--- config.mk ---
export PLATFORM = asap7
export DESIGN_NAME = maker_pkt_rx
export DESIGN_NICKNAME = d
export VERILOG_FILES = /design/src/rtl/maker_pkt_rx_pkg.sv /design/src/rtl/maker_pkt_rx_ip_chksum_acc.sv /design/src/rtl/maker_pkt_rx.sv
export SDC_FILE = /design/constraint.sdc
export NUM_CORES = 1
export LEC_CHECK = 0
export CORE_MARGIN = 1
export CORE_UTILIZATION = 45
export CORNER = TC
export CTS_CLUSTER_SIZE = 10
export DETAILED_ROUTE_END_ITERATION = 12
export DONT_BUFFER_PORTS = 1
export PLACE_DENSITY_LB_ADDON = 0.2
export SYNTH_ARGS = -nofsm -noshare
export SYNTH_HDL_FRONTEND = slang
export SYNTH_SLANG_ARGS = --single-unit
--- constraint.sdc ---
# times in ps, capacitances in fF
create_clock -name clk -period 1825 [get_ports clk]
set_input_delay 456.25 -clock clk [delete_from_list [all_inputs] [get_ports clk]]
set_output_delay 456.25 -clock clk [all_outputs]
set_load 0.5 [all_outputs]
--- src/rtl/maker_pkt_rx_pkg.sv ---
// Shared NF2 constants, header word indices and the one's-complement add helper
// used by the maker UDP receive path.
package maker_pkt_rx_pkg;

   localparam logic [7:0]  DEF_IO_QUEUE_STAGE_NUM = 8'hff;
   localparam logic [15:0] ETHERTYPE_IP           = 16'h0800;
   localparam logic [7:0]  IPV4_VER_IHL           = 8'h45;
   localparam logic [7:0]  UDP_PROTO              = 8'd17;

   localparam logic [2:0]  WORD_ETH = 3'd2;
   localparam logic [2:0]  WORD_IP  = 3'd3;
   localparam logic [2:0]  WORD_SRC = 3'd4;
   localparam logic [2:0]  WORD_UDP = 3'd5;

   typedef enum logic [1:0] {
      ST_IDLE,
      ST_HDR,
      ST_PAYLOAD,
      ST_VERDICT
   } rx_state_t;

   // 16-bit one's-complement add with the end-around carry folded back in.
   function automatic logic [15:0] ocsum_add(input logic [15:0] a, input logic [15:0] b);
      logic [16:0] s;
      s = {1'b0, a} + {1'b0, b};
      return s[15:0] + {15'd0, s[16]};
   endfunction

endpackage

--- src/rtl/maker_pkt_rx_ip_chksum_acc.sv ---
// IPv4 header checksum accumulator: clears, then folds up to four 16-bit lanes
// of a datapath word into a running one's-complement sum per cycle.
module ip_chksum_acc
   import maker_pkt_rx_pkg::*;
(
   input  logic        clk,
   input  logic        reset,
   input  logic        clear,
   input  logic        add,
   input  logic [63:0] data,
   input  logic [3:0]  lane_en,
   output logic [15:0] sum
);

   logic [15:0] acc;
   logic [15:0] s0, s1, s2, s3;

   always_comb begin
      s0 = lane_en[0] ? ocsum_add(acc, data[15:0])  : acc;
      s1 = lane_en[1] ? ocsum_add(s0,  data[31:16]) : s0;
      s2 = lane_en[2] ? ocsum_add(s1,  data[47:32]) : s1;
      s3 = lane_en[3] ? ocsum_add(s2,  data[63:48]) : s2;
   end

   always_ff @(posedge clk) begin
      if (reset || clear) begin
         acc <= '0;
      end else if (add) begin
         acc <= s3;
      end
   end

   assign sum = acc;

endmodule

--- src/rtl/maker_pkt_rx.sv ---
// Inline snoop on the NF2 datapath: forwards words with one register stage and
// classifies each maker UDP packet (checksum, port match, runt) with stats.
module maker_pkt_rx
   import maker_pkt_rx_pkg::*;
#(
   parameter int         DATA_WIDTH         = 64,
   parameter int         CTRL_WIDTH         = DATA_WIDTH / 8,
   parameter logic [7:0] IO_QUEUE_STAGE_NUM = DEF_IO_QUEUE_STAGE_NUM,
   parameter int         CNT_WIDTH          = 32
) (
   input  logic                  clk,
   input  logic                  reset,
   input  logic [DATA_WIDTH-1:0] in_data,
   input  logic [CTRL_WIDTH-1:0] in_ctrl,
   input  logic                  in_wr,
   output logic                  in_rdy,
   output logic [DATA_WIDTH-1:0] out_data,
   output logic [CTRL_WIDTH-1:0] out_ctrl,
   output logic                  out_wr,
   input  logic                  out_rdy,
   input  logic [15:0]           cfg_udp_dst_port,
   output logic                  pkt_match,
   output logic                  pkt_chksum_err,
   output logic                  pkt_runt,
   output logic [31:0]           last_src_ip,
   output logic [15:0]           last_udp_src_port,
   output logic [CNT_WIDTH-1:0]  num_match,
   output logic [CNT_WIDTH-1:0]  num_chksum_err
);

   rx_state_t   state;
   logic [2:0]  word_cnt;
   logic [15:0] ethertype;
   logic [7:0]  ver_ihl;
   logic [7:0]  proto;
   logic [31:0] src_ip;
   logic [15:0] udp_sport;
   logic [15:0] udp_dport;

   logic        hdr_word;
   logic        eop_word;
   logic        chk_clear;
   logic        chk_add;
   logic [3:0]  lane_en;
   logic [15:0] chk_sum;
   logic        ipv4_udp;
   logic        chk_ok;
   logic        port_hit;

   assign in_rdy   = out_rdy;
   assign hdr_word = in_wr && (in_ctrl == IO_QUEUE_STAGE_NUM);
   assign eop_word = in_wr && (in_ctrl != '0);

   assign chk_clear = hdr_word && ((state == ST_IDLE) || (state == ST_VERDICT));
   assign chk_add   = (state == ST_HDR) && in_wr && (in_ctrl == '0);

   // Header checksum covers ver_ihl..dst_ip: one lane of w2, all of w3/w4, top lane of w5.
   always_comb begin
      lane_en = '0;
      case (word_cnt)
         WORD_ETH: lane_en = 4'b0001;
         WORD_IP:  lane_en = 4'b1111;
         WORD_SRC: lane_en = 4'b1111;
         WORD_UDP: lane_en = 4'b1000;
         default:  lane_en = '0;
      endcase
   end

   ip_chksum_acc u_chksum (
      .clk     (clk),
      .reset   (reset),
      .clear   (chk_clear),
      .add     (chk_add),
      .data    (in_data[63:0]),
      .lane_en (lane_en),
      .sum     (chk_sum)
   );

   assign ipv4_udp = (ethertype == ETHERTYPE_IP) && (ver_ihl == IPV4_VER_IHL) && (proto == UDP_PROTO);
   assign chk_ok   = (chk_sum == 16'hffff);
   assign port_hit = (udp_dport == cfg_udp_dst_port);

   always_ff @(posedge clk) begin
      if (reset) begin
         out_data          <= '0;
         out_ctrl          <= '0;
         out_wr            <= 1'b0;
         state             <= ST_IDLE;
         word_cnt          <= '0;
         ethertype         <= '0;
         ver_ihl           <= '0;
         proto             <= '0;
         src_ip            <= '0;
         udp_sport         <= '0;
         udp_dport         <= '0;
         pkt_match         <= 1'b0;
         pkt_chksum_err    <= 1'b0;
         pkt_runt          <= 1'b0;
         last_src_ip       <= '0;
         last_udp_src_port <= '0;
         num_match         <= '0;
         num_chksum_err    <= '0;
      end else begin
         out_data       <= in_data;
         out_ctrl       <= in_ctrl;
         out_wr         <= in_wr;
         pkt_match      <= 1'b0;
         pkt_chksum_err <= 1'b0;
         pkt_runt       <= 1'b0;

         if (pkt_match && (num_match != '1))
            num_match <= num_match + CNT_WIDTH'(1);
         if (pkt_chksum_err && (num_chksum_err != '1))
            num_chksum_err <= num_chksum_err + CNT_WIDTH'(1);

         case (state)
            ST_IDLE: begin
               if (hdr_word) begin
                  state    <= ST_HDR;
                  word_cnt <= 3'd1;
               end
            end
            ST_HDR: begin
               if (eop_word) begin
                  pkt_runt <= 1'b1;
                  state    <= ST_IDLE;
               end else if (in_wr) begin
                  word_cnt <= word_cnt + 3'd1;
                  case (word_cnt)
                     WORD_ETH: begin
                        ethertype <= in_data[31:16];
                        ver_ihl   <= in_data[15:8];
                     end
                     WORD_IP:  proto  <= in_data[7:0];
                     WORD_SRC: src_ip <= in_data[47:16];
                     WORD_UDP: begin
                        udp_sport <= in_data[47:32];
                        udp_dport <= in_data[31:16];
                        state     <= ST_PAYLOAD;
                     end
                     default: ;
                  endcase
               end
            end
            // Verdict is registered on the eop edge so the pulse occupies the VERDICT cycle.
            ST_PAYLOAD: begin
               if (eop_word) begin
                  state          <= ST_VERDICT;
                  pkt_match      <= ipv4_udp && chk_ok && port_hit;
                  pkt_chksum_err <= ipv4_udp && !chk_ok;
                  if (ipv4_udp && chk_ok && port_hit) begin
                     last_src_ip       <= src_ip;
                     last_udp_src_port <= udp_sport;
                  end
               end
            end
            ST_VERDICT: begin
               if (hdr_word) begin
                  state    <= ST_HDR;
                  word_cnt <= 3'd1;
               end else begin
                  state <= ST_IDLE;
               end
            end
            default: state <= ST_IDLE;
         endcase
      end
   end

endmodule

# After elaboration in Yosys (flattened, before gate mapping)
# Cells that the tools add are included.
[totals]
ff_bits = 305
input_bits = 92
out_inout_bits = 189
[op_classes]
bitwise = 3
n_mux = 17
reduce_logical = 30
eq_ne = 22
add_sub_neg = 11
[op_table]
columns = ["operator", "count"]
rows = [
  ["$add A16 B16 Y17", 4],
  ["$add A16 B1 Y16", 4],
  ["$add A32 B1 Y32 const B", 2],
  ["$mux W16", 4],
  ["$ne A32 B32 Y1 const B", 2],
  ["$reduce_and A4 Y1", 6],
  ["$eq A16 B12 Y1 const B", 1],
  ["$eq A16 B16 Y1", 1],
  ["$eq A16 B16 Y1 const B", 1],
  ["$logic_and A1 B1 Y1", 12],
  ["$pmux W4 S3", 1],
  ["$mux W2", 5],
  ["$mux W3", 3],
  ["$eq A8 B5 Y1 const B", 1],
  ["$eq A8 B7 Y1 const B", 1],
  ["$eq A8 B8 Y1 const B", 1],
  ["$logic_not A8 Y1", 1],
  ["$ne A2 B2 Y1 const B", 4],
  ["$pmux W2 S4", 1],
  ["$reduce_bool A8 Y1", 1],
  ["$eq A3 B2 Y1 const B", 2],
  ["$eq A3 B3 Y1 const B", 2],
  ["$pmux W3 S2", 1],
  ["$reduce_or A2 Y1", 3],
  ["14 further kinds", 19],
]

# Longest topological paths before layout
# Gate-level depths: netlist of run 1.
[logic_depth]
word_depth = 13
mapped_depth = 54
ltp_nobuf = 50

# Cells and area by module
# A second synthesis of run 1 with hierarchy kept.
[unflattened]
cells_unflattened = 2435
hier_area_um2 = 308.600
[modules_own_cells]
columns = ["mod", "area_per_inst_um2", "n_inst", "seq_area_each_um2", "cells_each"]
rows = [
  ["maker_pkt_rx", 171.854, 1, 84.272, 1246],
  ["ip_chksum_acc", 136.746, 1, 4.666, 1189],
]

# Worst setup path after synthesis of run 1
# No wires, ideal clock.
[synth_timing]
path_type = "input -> register"
from = "input in_data[0]"
to = "register u_chksum.acc[14] (netlist: u_chksum.sum[14])"
required_ps = 1807.6
n_path_buf = 5
setup_slack_ps = -175.6
setup_ps = 17.4
cell_stages = 53
arrival_ps = 1983.2
path_cell_list = "AND2x2 > FAx1 > INVx2 > MAJx2 > AO221x1 > BUFx3 > AO21x2 > AOI211x1 > BUFx3 > OR3x1 > AO21x1 > XNOR2x2 > AND2x2 > FAx1 > AND3x1 > OA211x2 > NOR3x1 > OAI21x1 > [17 not listed] > NAND2x1 > AND2x2 > XNOR2x2 > AO21x1 > FAx1 > INVx1 > FAx1 > INVx1 > OA211x2 > OA21x2 > MAJx2 > XOR2x2 > AND2x2 > AND4x1 > AND5x2 > AO21x1 > AND3x1 > OA21x2"
[synth_via]
elab_chain_len = 12
[synth_rtl]
columns = ["element", "line_no", "source"]
rows = [
  ["start, declared", "maker_pkt_rx.sv:13", "input logic [DATA_WIDTH-1:0] in_data,"],
  ["$add A16 B16 Y17 (*)", "maker_pkt_rx_pkg.sv:25", "s = {1'b0, a} + {1'b0, b};"],
  ["$add A16 B1 Y16 (*)", "maker_pkt_rx_pkg.sv:26", "return s[15:0] + {15'd0, s[16]};"],
  ["$mux W16 (*)", "maker_pkt_rx_ip_chksum_acc.sv:19", "s0 = lane_en[0] ? ocsum_add(acc, data[15:0]) : acc;"],
  ["$add A16 B16 Y17", "maker_pkt_rx_pkg.sv:25", ""],
  ["$add A16 B1 Y16", "maker_pkt_rx_pkg.sv:26", ""],
  ["$mux W16 (*)", "maker_pkt_rx_ip_chksum_acc.sv:20", "s1 = lane_en[1] ? ocsum_add(s0, data[31:16]) : s0;"],
  ["$add A16 B16 Y17", "maker_pkt_rx_pkg.sv:25", ""],
  ["$add A16 B1 Y16", "maker_pkt_rx_pkg.sv:26", ""],
  ["$mux W16 (*)", "maker_pkt_rx_ip_chksum_acc.sv:21", "s2 = lane_en[2] ? ocsum_add(s1, data[47:32]) : s1;"],
  ["$add A16 B16 Y17", "maker_pkt_rx_pkg.sv:25", ""],
  ["$add A16 B1 Y16", "maker_pkt_rx_pkg.sv:26", ""],
  ["$mux W16 (*)", "maker_pkt_rx_ip_chksum_acc.sv:22", "s3 = lane_en[3] ? ocsum_add(s2, data[63:48]) : s2;"],
  ["end signal, assigned", "maker_pkt_rx_ip_chksum_acc.sv:27", "acc <= '0;"],
  ["end signal, assigned", "maker_pkt_rx_ip_chksum_acc.sv:29", "acc <= s3;"],
  ["end, declared", "maker_pkt_rx_ip_chksum_acc.sv:15", "logic [15:0] acc;"],
]
# Every way passes the cells marked *; elsewhere a longest branch is shown, timed or not.
# A chain may end at the register's enable or synchronous reset.

# Worst setup path after layout of run 1
# Ends and elaborated chain as after synthesis.

==> impl_metrics.json, run 1 <==
{
  "status": "finished, violations left",
  "violations": "slew limit",
  "synth_cells": 2504,
  "numClockSinks": 305,
  "via_count": 23200,
  "cp_common_cell": "FAx1",
  "peakVddDrop_v": 0.000878,
  "cts_setup_buffers": 0,
  "cts_tree": "built",
  "hpwl_um": 6160,
  "multiInputGateArea_um2": 199,
  "cpMaxStageDelayCell": "OR5x1",
  "ff2ff_setup_slack_ps": 329,
  "synthDistinctLibCells": 47,
  "drtAntennaViolNets": 0,
  "fin_tns_setup_ps": 0,
  "cts_root_buffer": "BUFx8",
  "slew_headroom_pct": -12.4,
  "placed_area_um2": 316,
  "design_area_um2": 329,
  "reg2reg_depth": 43,
  "start_util_pct": 45.3,
  "grt_pass1_vias": 20200,
  "power_density_nw_per_um2": 1390,
  "start_kind": "input port",
  "clk_latency_ps": 95,
  "pwr-share-seq_pct": 44.3,
  "routedWlPerCell_um": 2.95,
  "fillers": 3520,
  "grt_overflow_total": 0,
  "ys_seq_area_share_pct": 28.6,
  "finalClockSkew_ps": 11.3,
  "drt_iter0_drc": 658,
  "drt-pass1-iter-count": 4,
  "r2r-start": "u_chksum.sum[9]$_SDFFE_PP0P_",
  "die_h_um": 28.3,
  "crit_required_ps": 1900,
  "yosys_warnings": 1,
  "hold_path_class": "reg -> reg",
  "async_reset_ff_share_pct": 0,
  "avgSynthCellArea_um2": 0.124,
  "arrival_ps": 1831,
  "syn_area_um2": 311,
  "clockBufferDepth": 3,
  "grt_max_degree": 154,
  "clockPowerShare_pct": 47.5,
  "hold_path_end": "num_match[31]$_SDFFE_PP0P_",
  "cts_buffers": 36,
  "path_clk_slew_ps": 11,
  "period_share_pct": 96.2,
  "rsz0062_at_grt": "false",
  "worst_pin_slew_ps": 360,
  "cts_resized": 0,
  "h-tree-depth": 2,
  "drive_gt1_share_pct": 35.7,
  "synthesis.nets": 2604,
  "grt_pass1_wl_um": 11700,
  "m3_length_um": 3910,
  "ys_seq_elements": 305,
  "rows": 97,
  "switching_share_pct": 22.9,
  "die_x_um": 28.3,
  "nets": 2599,
  "drt_wl_total_um": 8100,
  "core_area_um2": 687,
  "die-area_um2": 800,
  "slew_viol_final": 50,
  "setup_viol": 0,
  "post-route-util_pct": 47.8,
  "timing.final.hold_violations": 0,
  "io_pins": 281,
  "synthFlopType": "DFFHQNx1",
  "hp-start": "pkt_match$_SDFF_PP0_",
  "cts_hold_buf": 0,
  "whs_path_depth": 2,
  "rr_endpoint": "u_chksum.sum[14]$_SDFFE_PP0P_",
  "wl_m4_um": 918,
  "path_max_fanout": 17,
  "io_buffers": 0,
  "power.switching_uw": 105,
  "pwr-share-comb_pct": 8.2,
  "drc_errors": 0,
  "syn2layout_area_growth_pct": 5.66,
  "seq_area_um2": 88.9,
  "intPower_uw": 352,
  "leakage_nw": 313,
  "diodes": 0,
  "fmax_ghz": 0.570,
  "end_kind": "flop",
  "gr-usage-all-layers_pct": 11.6,
  "cap_viol_max_count": 0,
  "avgViaCountPerCell": 8.47,
  "cp_slowest_stage_delay_ps": 57,
  "place.gp.congestion": 0.622,
  "path_class": "in -> reg",
  "wl_m2_um": 2970,
  "fin_crit_ps": 1756
}
## routing by layer
metal | track usage, % | share of wire (%) | vias to the layer above
M1 | - | - | 8675
M2 | 26.6 | 37 | 12800
M3 | 24.0 | 48 | 1506
M4 | 3.46 | 11 | 288
M5 | 2.55 | 3.7 | 2
M6 | 0 | 0 | 0
M7 | 0 | 0 | -
## cell usage after synthesis, types with 28 or more instances
cell type	instances	area share (%)
DFFHQNx1	305	29
NAND2x1	284	8.0
INVx1	283	4.0
OA211x2	193	7.2
AND2x2	180	5.1
BUFx2	129	3.0
OR3x1	127	3.6
XNOR2x2	115	5.9
AND3x1	112	3.1
AO21x1	98	2.8
OR2x2	61	1.7
OR4x1	57	1.9
NOR2x1	56	1.6
OA21x2	55	1.8
AND4x1	43	1.4
OAI21x1	39	1.5
AO211x2	33	2.5
MAJx2	33	1.4
OR5x1	29	1.1
XOR2x2	28	1.4
## area by class of cell
class,count,area share [%]
inverters,287,3.85
clock buffers,37,3.42
clock inverters,3,0.293
flip-flops and latches,305,27.1
repair buffers,95,2.56
multi-input cells,1774,60.7
well taps,243,2.16
## critical path: cells and delay by family
family | cells | cell delay (ps)
compound gates | 17 | 513
simple gates | 13 | 402
fa+ha+maj | 6 | 202
buf+inv | 6 | 143
xor+xnor | 3 | 101
## power by group through the flow
stage,clock network [mW],logic [mW],registers [mW]
final,0.217,0.0372,0.202
after global routing,0.227,0.0386,0.202
after CTS,0.220,0.0369,0.202
after detailed placement,0,0.0368,0.207
after global placement,0,0.0366,0.207
after floorplan,0,0.0344,0.207
## worst max path at each step
stage / cells after the start / from / endpoint
after floorplan: 53 / in_data[0] / u_chksum.sum[14]$_SDFFE_PP0P_
after global placement: 46 / in_data[0] / u_chksum.sum[14]$_SDFFE_PP0P_
after detailed placement: 46 / in_data[0] / u_chksum.sum[14]$_SDFFE_PP0P_
after CTS: 46 / in_data[0] / u_chksum.sum[14]$_SDFFE_PP0P_
after global routing: 47 / in_data[0] / u_chksum.sum[5]$_SDFFE_PP0P_
final: 45 / in_data[0] / u_chksum.sum[14]$_SDFFE_PP0P_
## per-stage QoR
step           total power [mW]  hold slack [ps]  worst slack [ps]  cells
6_report                  0.456             68.2              69.4   2744
5_1_grt                   0.468             72.1              32.7   2744
4_1_cts                   0.459             67.1              85.7   2744
3_5_place_dp              0.244             70.0             -8.24   2704
3_3_place_gp              0.244             69.4              7.40   2704
2_1_floorplan             0.241             66.8              -131   2504
## state kept, by name, summed over array words and instances, names as in the netlist, 32 cells and up
signal / flops
out_data: 64
num_chksum_err: 32
num_match: 32
last_src_ip: 32
src_ip: 32
## layout by cell type, fill, tap and decap left out, drive strengths merged, types with 7 or more instances in the layout
cell	Yosys	final
AOI211	27	27
OR5	29	29
AND4	43	43
XOR2	30	30
AO221	14	14
NOR2	56	56
NOR3	14	14
MAJ	33	33
BUF	138	132
FA	8	8
NAND3	15	15
AO21	101	101
AOI22	7	7
NAND2	286	286
AO31	16	16
AO211	33	33
AND2	181	181
AOI21	25	25
AO22	12	12
OR4	57	57
AOI221	7	7
OA21	55	55
INV	287	288
OAI21	39	39
OR2	61	61
OR3	127	127
AND5	24	24
OA211	193	193
AO32	13	13
XNOR2	122	122
DFFHQN	305	305
OA31	27	27
AND3	112	112
## cells by family after synthesis
kind of cell               after synthesis  share of synthesized area [%]
AOI/OAI and AO/OA                      576                           24.2
xor gates and xnor gates               152                           7.88
adders and majority gates               41                           1.92
buffers and inverters                  425                           7.37
DFF                                    305                           28.6
and+or+nand+nor                       1005                           30.1
(Power assumes the default switching activity.)
==> inputs of run 2 (changes only) <==
--- a/config.mk
+++ b/config.mk
@@ -5,6 +5,7 @@
 export SDC_FILE = /design/constraint.sdc
 export NUM_CORES = 1
 export LEC_CHECK = 0
+export ABC_AREA = 1
 export CORE_MARGIN = 1
 export CORE_UTILIZATION = 45
 export CORNER = TC
==> impl_metrics.json, run 2 <==
{
  "async_reset_ff_share_pct": 0,
  "grt_max_degree": 138,
  "slew_viol_final": 0,
  "clk_latency_ps": 92,
  "whs_ps": 53.8,
  "mostFrequentLayoutCell": "INVx1",
  "path_clk_slew_ps": 11,
  "io_buffers": 0,
  "numClockSinks": 305,
  "arrival_ps": 1806,
  "diodes": 0,
  "grt_pass1_wl_um": 10600,
  "timing.final.hold_violations": 0,
  "cts_resized": 0,
  "cp_slowest_stage_delay_ps": 73,
  "cts_root_buffer": "BUFx8",
  "fillers": 3506,
  "finalPower_uw": 455,
  "cts_tree": "built",
  "end_kind": "flop",
  "cp_common_cell": "NOR2x1",
  "setup_viol": 0,
  "critPathLaunch": "in_data[0]",
  "cap_viol_max_count": 0,
  "ys_seq_elements": 305,
  "start_kind": "input port",
  "hp-start": "num_chksum_err[8]$_SDFFE_PP0P_",
  "avgViaCountPerCell": 7.40,
  "yosys_warnings": 1,
  "yosys.area.top_type": "DFFHQNx1",
  "cpMaxStageDelayCell": "FAx1",
  "drt_iter0_drc": 350,
  "r2r-start": "word_cnt[0]$_SDFFE_PP0P_",
  "synthFlopType": "DFFHQNx1",
  "rsz0062_at_grt": "false",
  "synthesis.nets": 2712,
  "syn_area_um2": 303,
  "nets": 2686,
  "path_max_fanout": 7,
  "cts_setup_buffers": 0,
  "rows": 95,
  "drt-pass1-iter-count": 4,
  "period_share_pct": 95.3,
  "leakage_nw": 283,
  "slew_headroom_pct": 8.59,
  "dp.cells": 2785,
  "core_area_um2": 665,
  "synth_cells": 2612,
  "synthTopCellsByArea": "DFFHQNx1, NAND2x1, AOI21x1",
  "io_pins": 281,
  "grt_overflow_total": 0,
  "routedWlPerCell_um": 2.49,
  "cts_buffers": 36,
  "die-area_um2": 781,
  "final_cell_mix": "INVx1, NAND2x1, DFFHQNx1, NOR2x1, AOI21x1",
  "drc_errors": 0,
  "synthDistinctLibCells": 39,
  "power_density_nw_per_um2": 1430,
  "via_count": 20900,
  "status": "completed",
  "die_h_um": 28.0,
  "hold_path_class": "reg -> reg",
  "drive_gt1_share_pct": 20.2,
  "peakVddDrop_v": 0.00108,
  "final_cells": 2825,
  "hpwl_um": 5580,
  "grt_pass1_vias": 18900,
  "worst_pin_slew_ps": 292,
  "clockBufferDepth": 3,
  "finalClockSkew_ps": 10.1,
  "ys_seq_area_share_pct": 29.3,
  "path_class": "in -> reg",
  "place.gp.congestion": 0.604,
  "syn2layout_area_growth_pct": 4.80,
  "synth_top_area_share_pct": 29.3,
  "fmax_ghz": 0.575,
  "drt_wl_total_um": 7020,
  "cts_hold_buf": 0,
  "start_util_pct": 45.6,
  "ys_top_cells_by_count": "INVx1, NAND2x1, DFFHQNx1",
  "yosysMostFrequentCell": "INVx1",
  "gr-usage-all-layers_pct": 10.5,
  "die_x_um": 28.0,
  "h-tree-depth": 2,
  "avgSynthCellArea_um2": 0.116,
  "largest_reg_flops": 64,
  "crit_required_ps": 1891,
  "fin_tns_setup_ps": 0,
  "fin_crit_ps": 1740,
  "drtAntennaViolNets": 0,
  "top_register": "out_data"
}
==> run 2: path summary, 6_finish.rpt <==
| path | endpoint | slack, ps | depth (start not counted) |
|---|---|---|---|
| max | u_chksum.sum[13]$_SDFFE_PP0P_ | 85 | 53 |
| min | num_chksum_err[8]$_SDFFE_PP0P_ | 54 | 1 |
| max reg2reg | u_chksum.sum[13]$_SDFFE_PP0P_ | 195 | 49 |
| min reg2reg | num_chksum_err[8]$_SDFFE_PP0P_ | 54 | 1 |
==> run 2: cells by family (layout without fill, tap and decap cells) <==
| group | Yosys count | count (layout) | synth area share (%) |
|---|---|---|---|
| DFF | 305 | 305 | 29.3 |
| AOI/OAI and AO/OA | 644 | 644 | 24.0 |
| xor gates and xnor gates | 136 | 136 | 7.20 |
| and+or+nand+nor | 912 | 912 | 28.9 |
| adders and majority gates | 13 | 13 | 0.755 |
| buffers and inverters | 602 | 577 | 9.76 |
==> run 2: area by class of cell <==
class | count | area [um^2] | area share [%]
repair buffers | 19 | 2.13 | 0.670
flip-flops and latches | 305 | 88.9 | 28.0
clock inverters | 1 | 0.437 | 0.138
multi-input cells | 1705 | 185 | 58.1
clock buffers | 38 | 11.6 | 3.64
inverters | 519 | 23.0 | 7.25
well taps | 238 | 6.94 | 2.19
==> run 2: routing by layer <==
metal  global-route usage (%)  share of wire (%)  up-vias  wire, um
M1                          -                  -     8209         -
M4                       2.99                9.0      218       632
M3                       19.8                 45     1014      3170
M5                       2.87                4.3        0       300
M6                          0                  0        0         0
M7                          0                  0        -         0
M2                       25.9                 42    11500      2920
==> run 2: critical path: cells and delay by family <==
kind | cells | cell delay [ps]
and+or+nand+nor | 25 | 624
buffers and inverters | 10 | 219
AOI/OAI and AO/OA | 12 | 251
adders and majority gates | 4 | 166
xor gates and xnor gates | 2 | 77
==> run 2: power breakdown <==
group | internal (mW) | switching (mW) | total (mW)
combinational | 0.0140 | 0.0229 | 0.0371
clock | 0.135 | 0.0810 | 0.216
sequential | 0.202 | 0.000756 | 0.202
total | 0.350 | 0.105 | 0.455
==> run 2: through the flow <==
step                area (um^2)  setup slack [ps]  util [%]
global placement            305              25.8      45.9
detailed placement          305              10.5      45.9
finish                      318              85.4      47.8
floorplan                   303              58.1         -
global route                318              22.8      47.8
CTS                         317              96.3      47.7
==> inputs of run 3 (changes only) <==
--- a/config.mk
+++ b/config.mk
@@ -13,6 +13,7 @@
 export DETAILED_ROUTE_END_ITERATION = 12
 export DONT_BUFFER_PORTS = 1
 export PLACE_DENSITY_LB_ADDON = 0.2
+export REMOVE_ABC_BUFFERS = 1
 export SYNTH_ARGS = -nofsm -noshare
 export SYNTH_HDL_FRONTEND = slang
 export SYNTH_SLANG_ARGS = --single-unit
==> impl_metrics.json, run 3 (synthesis gave the netlist of run 2 again) <==
{
  "status": "completed",
  "rr_endpoint": "u_chksum.sum[13]$_SDFFE_PP0P_",
  "clk_latency_ps": 99,
  "reg2reg_depth": 46,
  "worst_pin_slew_ps": 247,
  "fillers": 3411,
  "dp.cells": 2784,
  "arrival_ps": 1819,
  "routedWlPerCell_um": 2.45,
  "clockBufferDepth": 3,
  "drt_wl_total_um": 6920,
  "core_area_um2": 665,
  "gr-usage-all-layers_pct": 10.4,
  "cp_slowest_stage_delay_ps": 70,
  "design_area_um2": 318,
  "rows": 95,
  "crit_required_ps": 1891,
  "power_density_nw_per_um2": 1440,
  "post-route-util_pct": 47.8,
  "grt_pass1_wl_um": 10500,
  "hp-start": "num_chksum_err[8]$_SDFFE_PP0P_",
  "h-tree-depth": 2,
  "grt_pass1_vias": 19000,
  "io_pins": 281,
  "placed_area_um2": 305,
  "period_share_pct": 96.1,
  "io_buffers": 0,
  "path_class": "in -> reg",
  "die-area_um2": 781,
  "rsz0062_at_grt": "false",
  "fin_crit_ps": 1753,
  "hold_path_end": "num_chksum_err[8]$_SDFFE_PP0P_",
  "top_register": "out_data",
  "start_kind": "input port",
  "drive_gt1_share_pct": 20.2,
  "grt_max_degree": 98,
  "final_cell_mix": "INVx1, NAND2x1, DFFHQNx1, NOR2x1, AOI21x1",
  "path_clk_slew_ps": 13,
  "drt-pass1-iter-count": 4,
  "drc_errors": 0,
  "leakage_nw": 283,
  "fin_tns_setup_ps": 0,
  "end_kind": "flop",
  "avgViaCountPerCell": 7.34,
  "ff2ff_setup_slack_ps": 278,
  "cp_common_cell": "INVx1",
  "slew_viol_final": 0,
  "path_max_fanout": 7,
  "syn2layout_area_growth_pct": 4.83,
  "cap_viol_max_count": 0,
  "drt_iter0_drc": 260,
  "diodes": 0,
  "numClockSinks": 305,
  "mostFrequentLayoutCell": "INVx1",
  "via_count": 20700,
  "die_h_um": 28.0,
  "nets": 2684,
  "cpMaxStageDelayCell": "FAx1",
  "cts_root_buffer": "BUFx8",
  "timing.final.hold_violations": 0,
  "cts_resized": 0,
  "place.gp.congestion": 0.601,
  "hold_path_class": "reg -> reg",
  "start_util_pct": 45.6,
  "peakVddDrop_v": 0.000894,
  "grt_overflow_total": 0,
  "largest_reg_flops": 64,
  "m3_usage_pct": 20.7,
  "slew_headroom_pct": 22.9,
  "r2r-start": "word_cnt[1]$_SDFFE_PP0P_",
  "cts_tree": "built",
  "cts_buffers": 36,
  "cts_setup_buffers": 0,
  "drtAntennaViolNets": 0,
  "m2_usage_pct": 24.2,
  "finalClockSkew_ps": 15.0,
  "die_x_um": 28.0,
  "final_cells": 2824,
  "whs_path_depth": 1,
  "busiest_layer": "M2",
  "setup_viol": 0,
  "fmax_ghz": 0.570,
  "cts_hold_buf": 0,
  "hpwl_um": 5490,
  "gr-usage-m4_pct": 3.38
}
[run 3: changes by cell type in the layout (fill, tap and decap cells not counted), sizes merged]
cell	previous run	this run
CKINVDC	1	3
BUF	57	54
[run 3: power by group]
group	internal, mW	switching [mW]
clock network	0.133	0.0854
logic	0.0135	0.0227
registers	0.202	0.000739
total	0.348	0.109
[run 3: layout make-up]
class	instances	area (um^2)	share of cell area, %
inverters	519	23.0	7.25
clock buffers	37	11.3	3.54
clock inverters	3	1.37	0.431
well taps	238	6.94	2.18
flip-flops and latches	305	88.9	28.0
repair buffers	17	1.60	0.505
multi-input cells	1705	185	58.1
[run 3: how the worst max path moves through the flow]
stage | start | to | slack [ps] | depth (start not counted)
after floorplan | word_cnt[0]$_SDFFE_PP0P_ | u_chksum.sum[13]$_SDFFE_PP0P_ | -33 | 47
after global placement | in_data[0] | u_chksum.sum[13]$_SDFFE_PP0P_ | 18 | 56
after detailed placement | in_data[0] | u_chksum.sum[13]$_SDFFE_PP0P_ | -0.3 | 56
after CTS | in_data[0] | u_chksum.sum[13]$_SDFFE_PP0P_ | 84 | 56
after global routing | in_data[0] | u_chksum.sum[13]$_SDFFE_PP0P_ | 19 | 56
final | in_data[0] | u_chksum.sum[13]$_SDFFE_PP0P_ | 72 | 56
[run 3: worst max-delay path: cells and delay by family]
kind | cells | cell delay [ps]
buffers and inverters | 13 | 285
adder cells (fa/ha/maj) | 5 | 196
XOR/XNOR | 2 | 77
AND/OR/NAND/NOR | 21 | 486
AO/OA/AOI/OAI | 15 | 307
[run 3: stage by stage]
step | hold WS [ps] | power, mW | worst slack [ps]
3_5_place_dp | 54.3 | 0.244 | -0.330
4_1_cts | 54.4 | 0.461 | 84.4
2_1_floorplan | 51.4 | 0.240 | -32.7
3_3_place_gp | 52.8 | 0.243 | 18.3
6_report | 53.7 | 0.457 | 71.8
5_1_grt | 58.1 | 0.470 | 19.4
[run 3: layer usage]
metal  vias up  wire length [um]
M7           -                 0
M6           0                 0
M5           0               264
M4         222               600
M3         977              3270
M2       11300              2780
M1        8207                 -
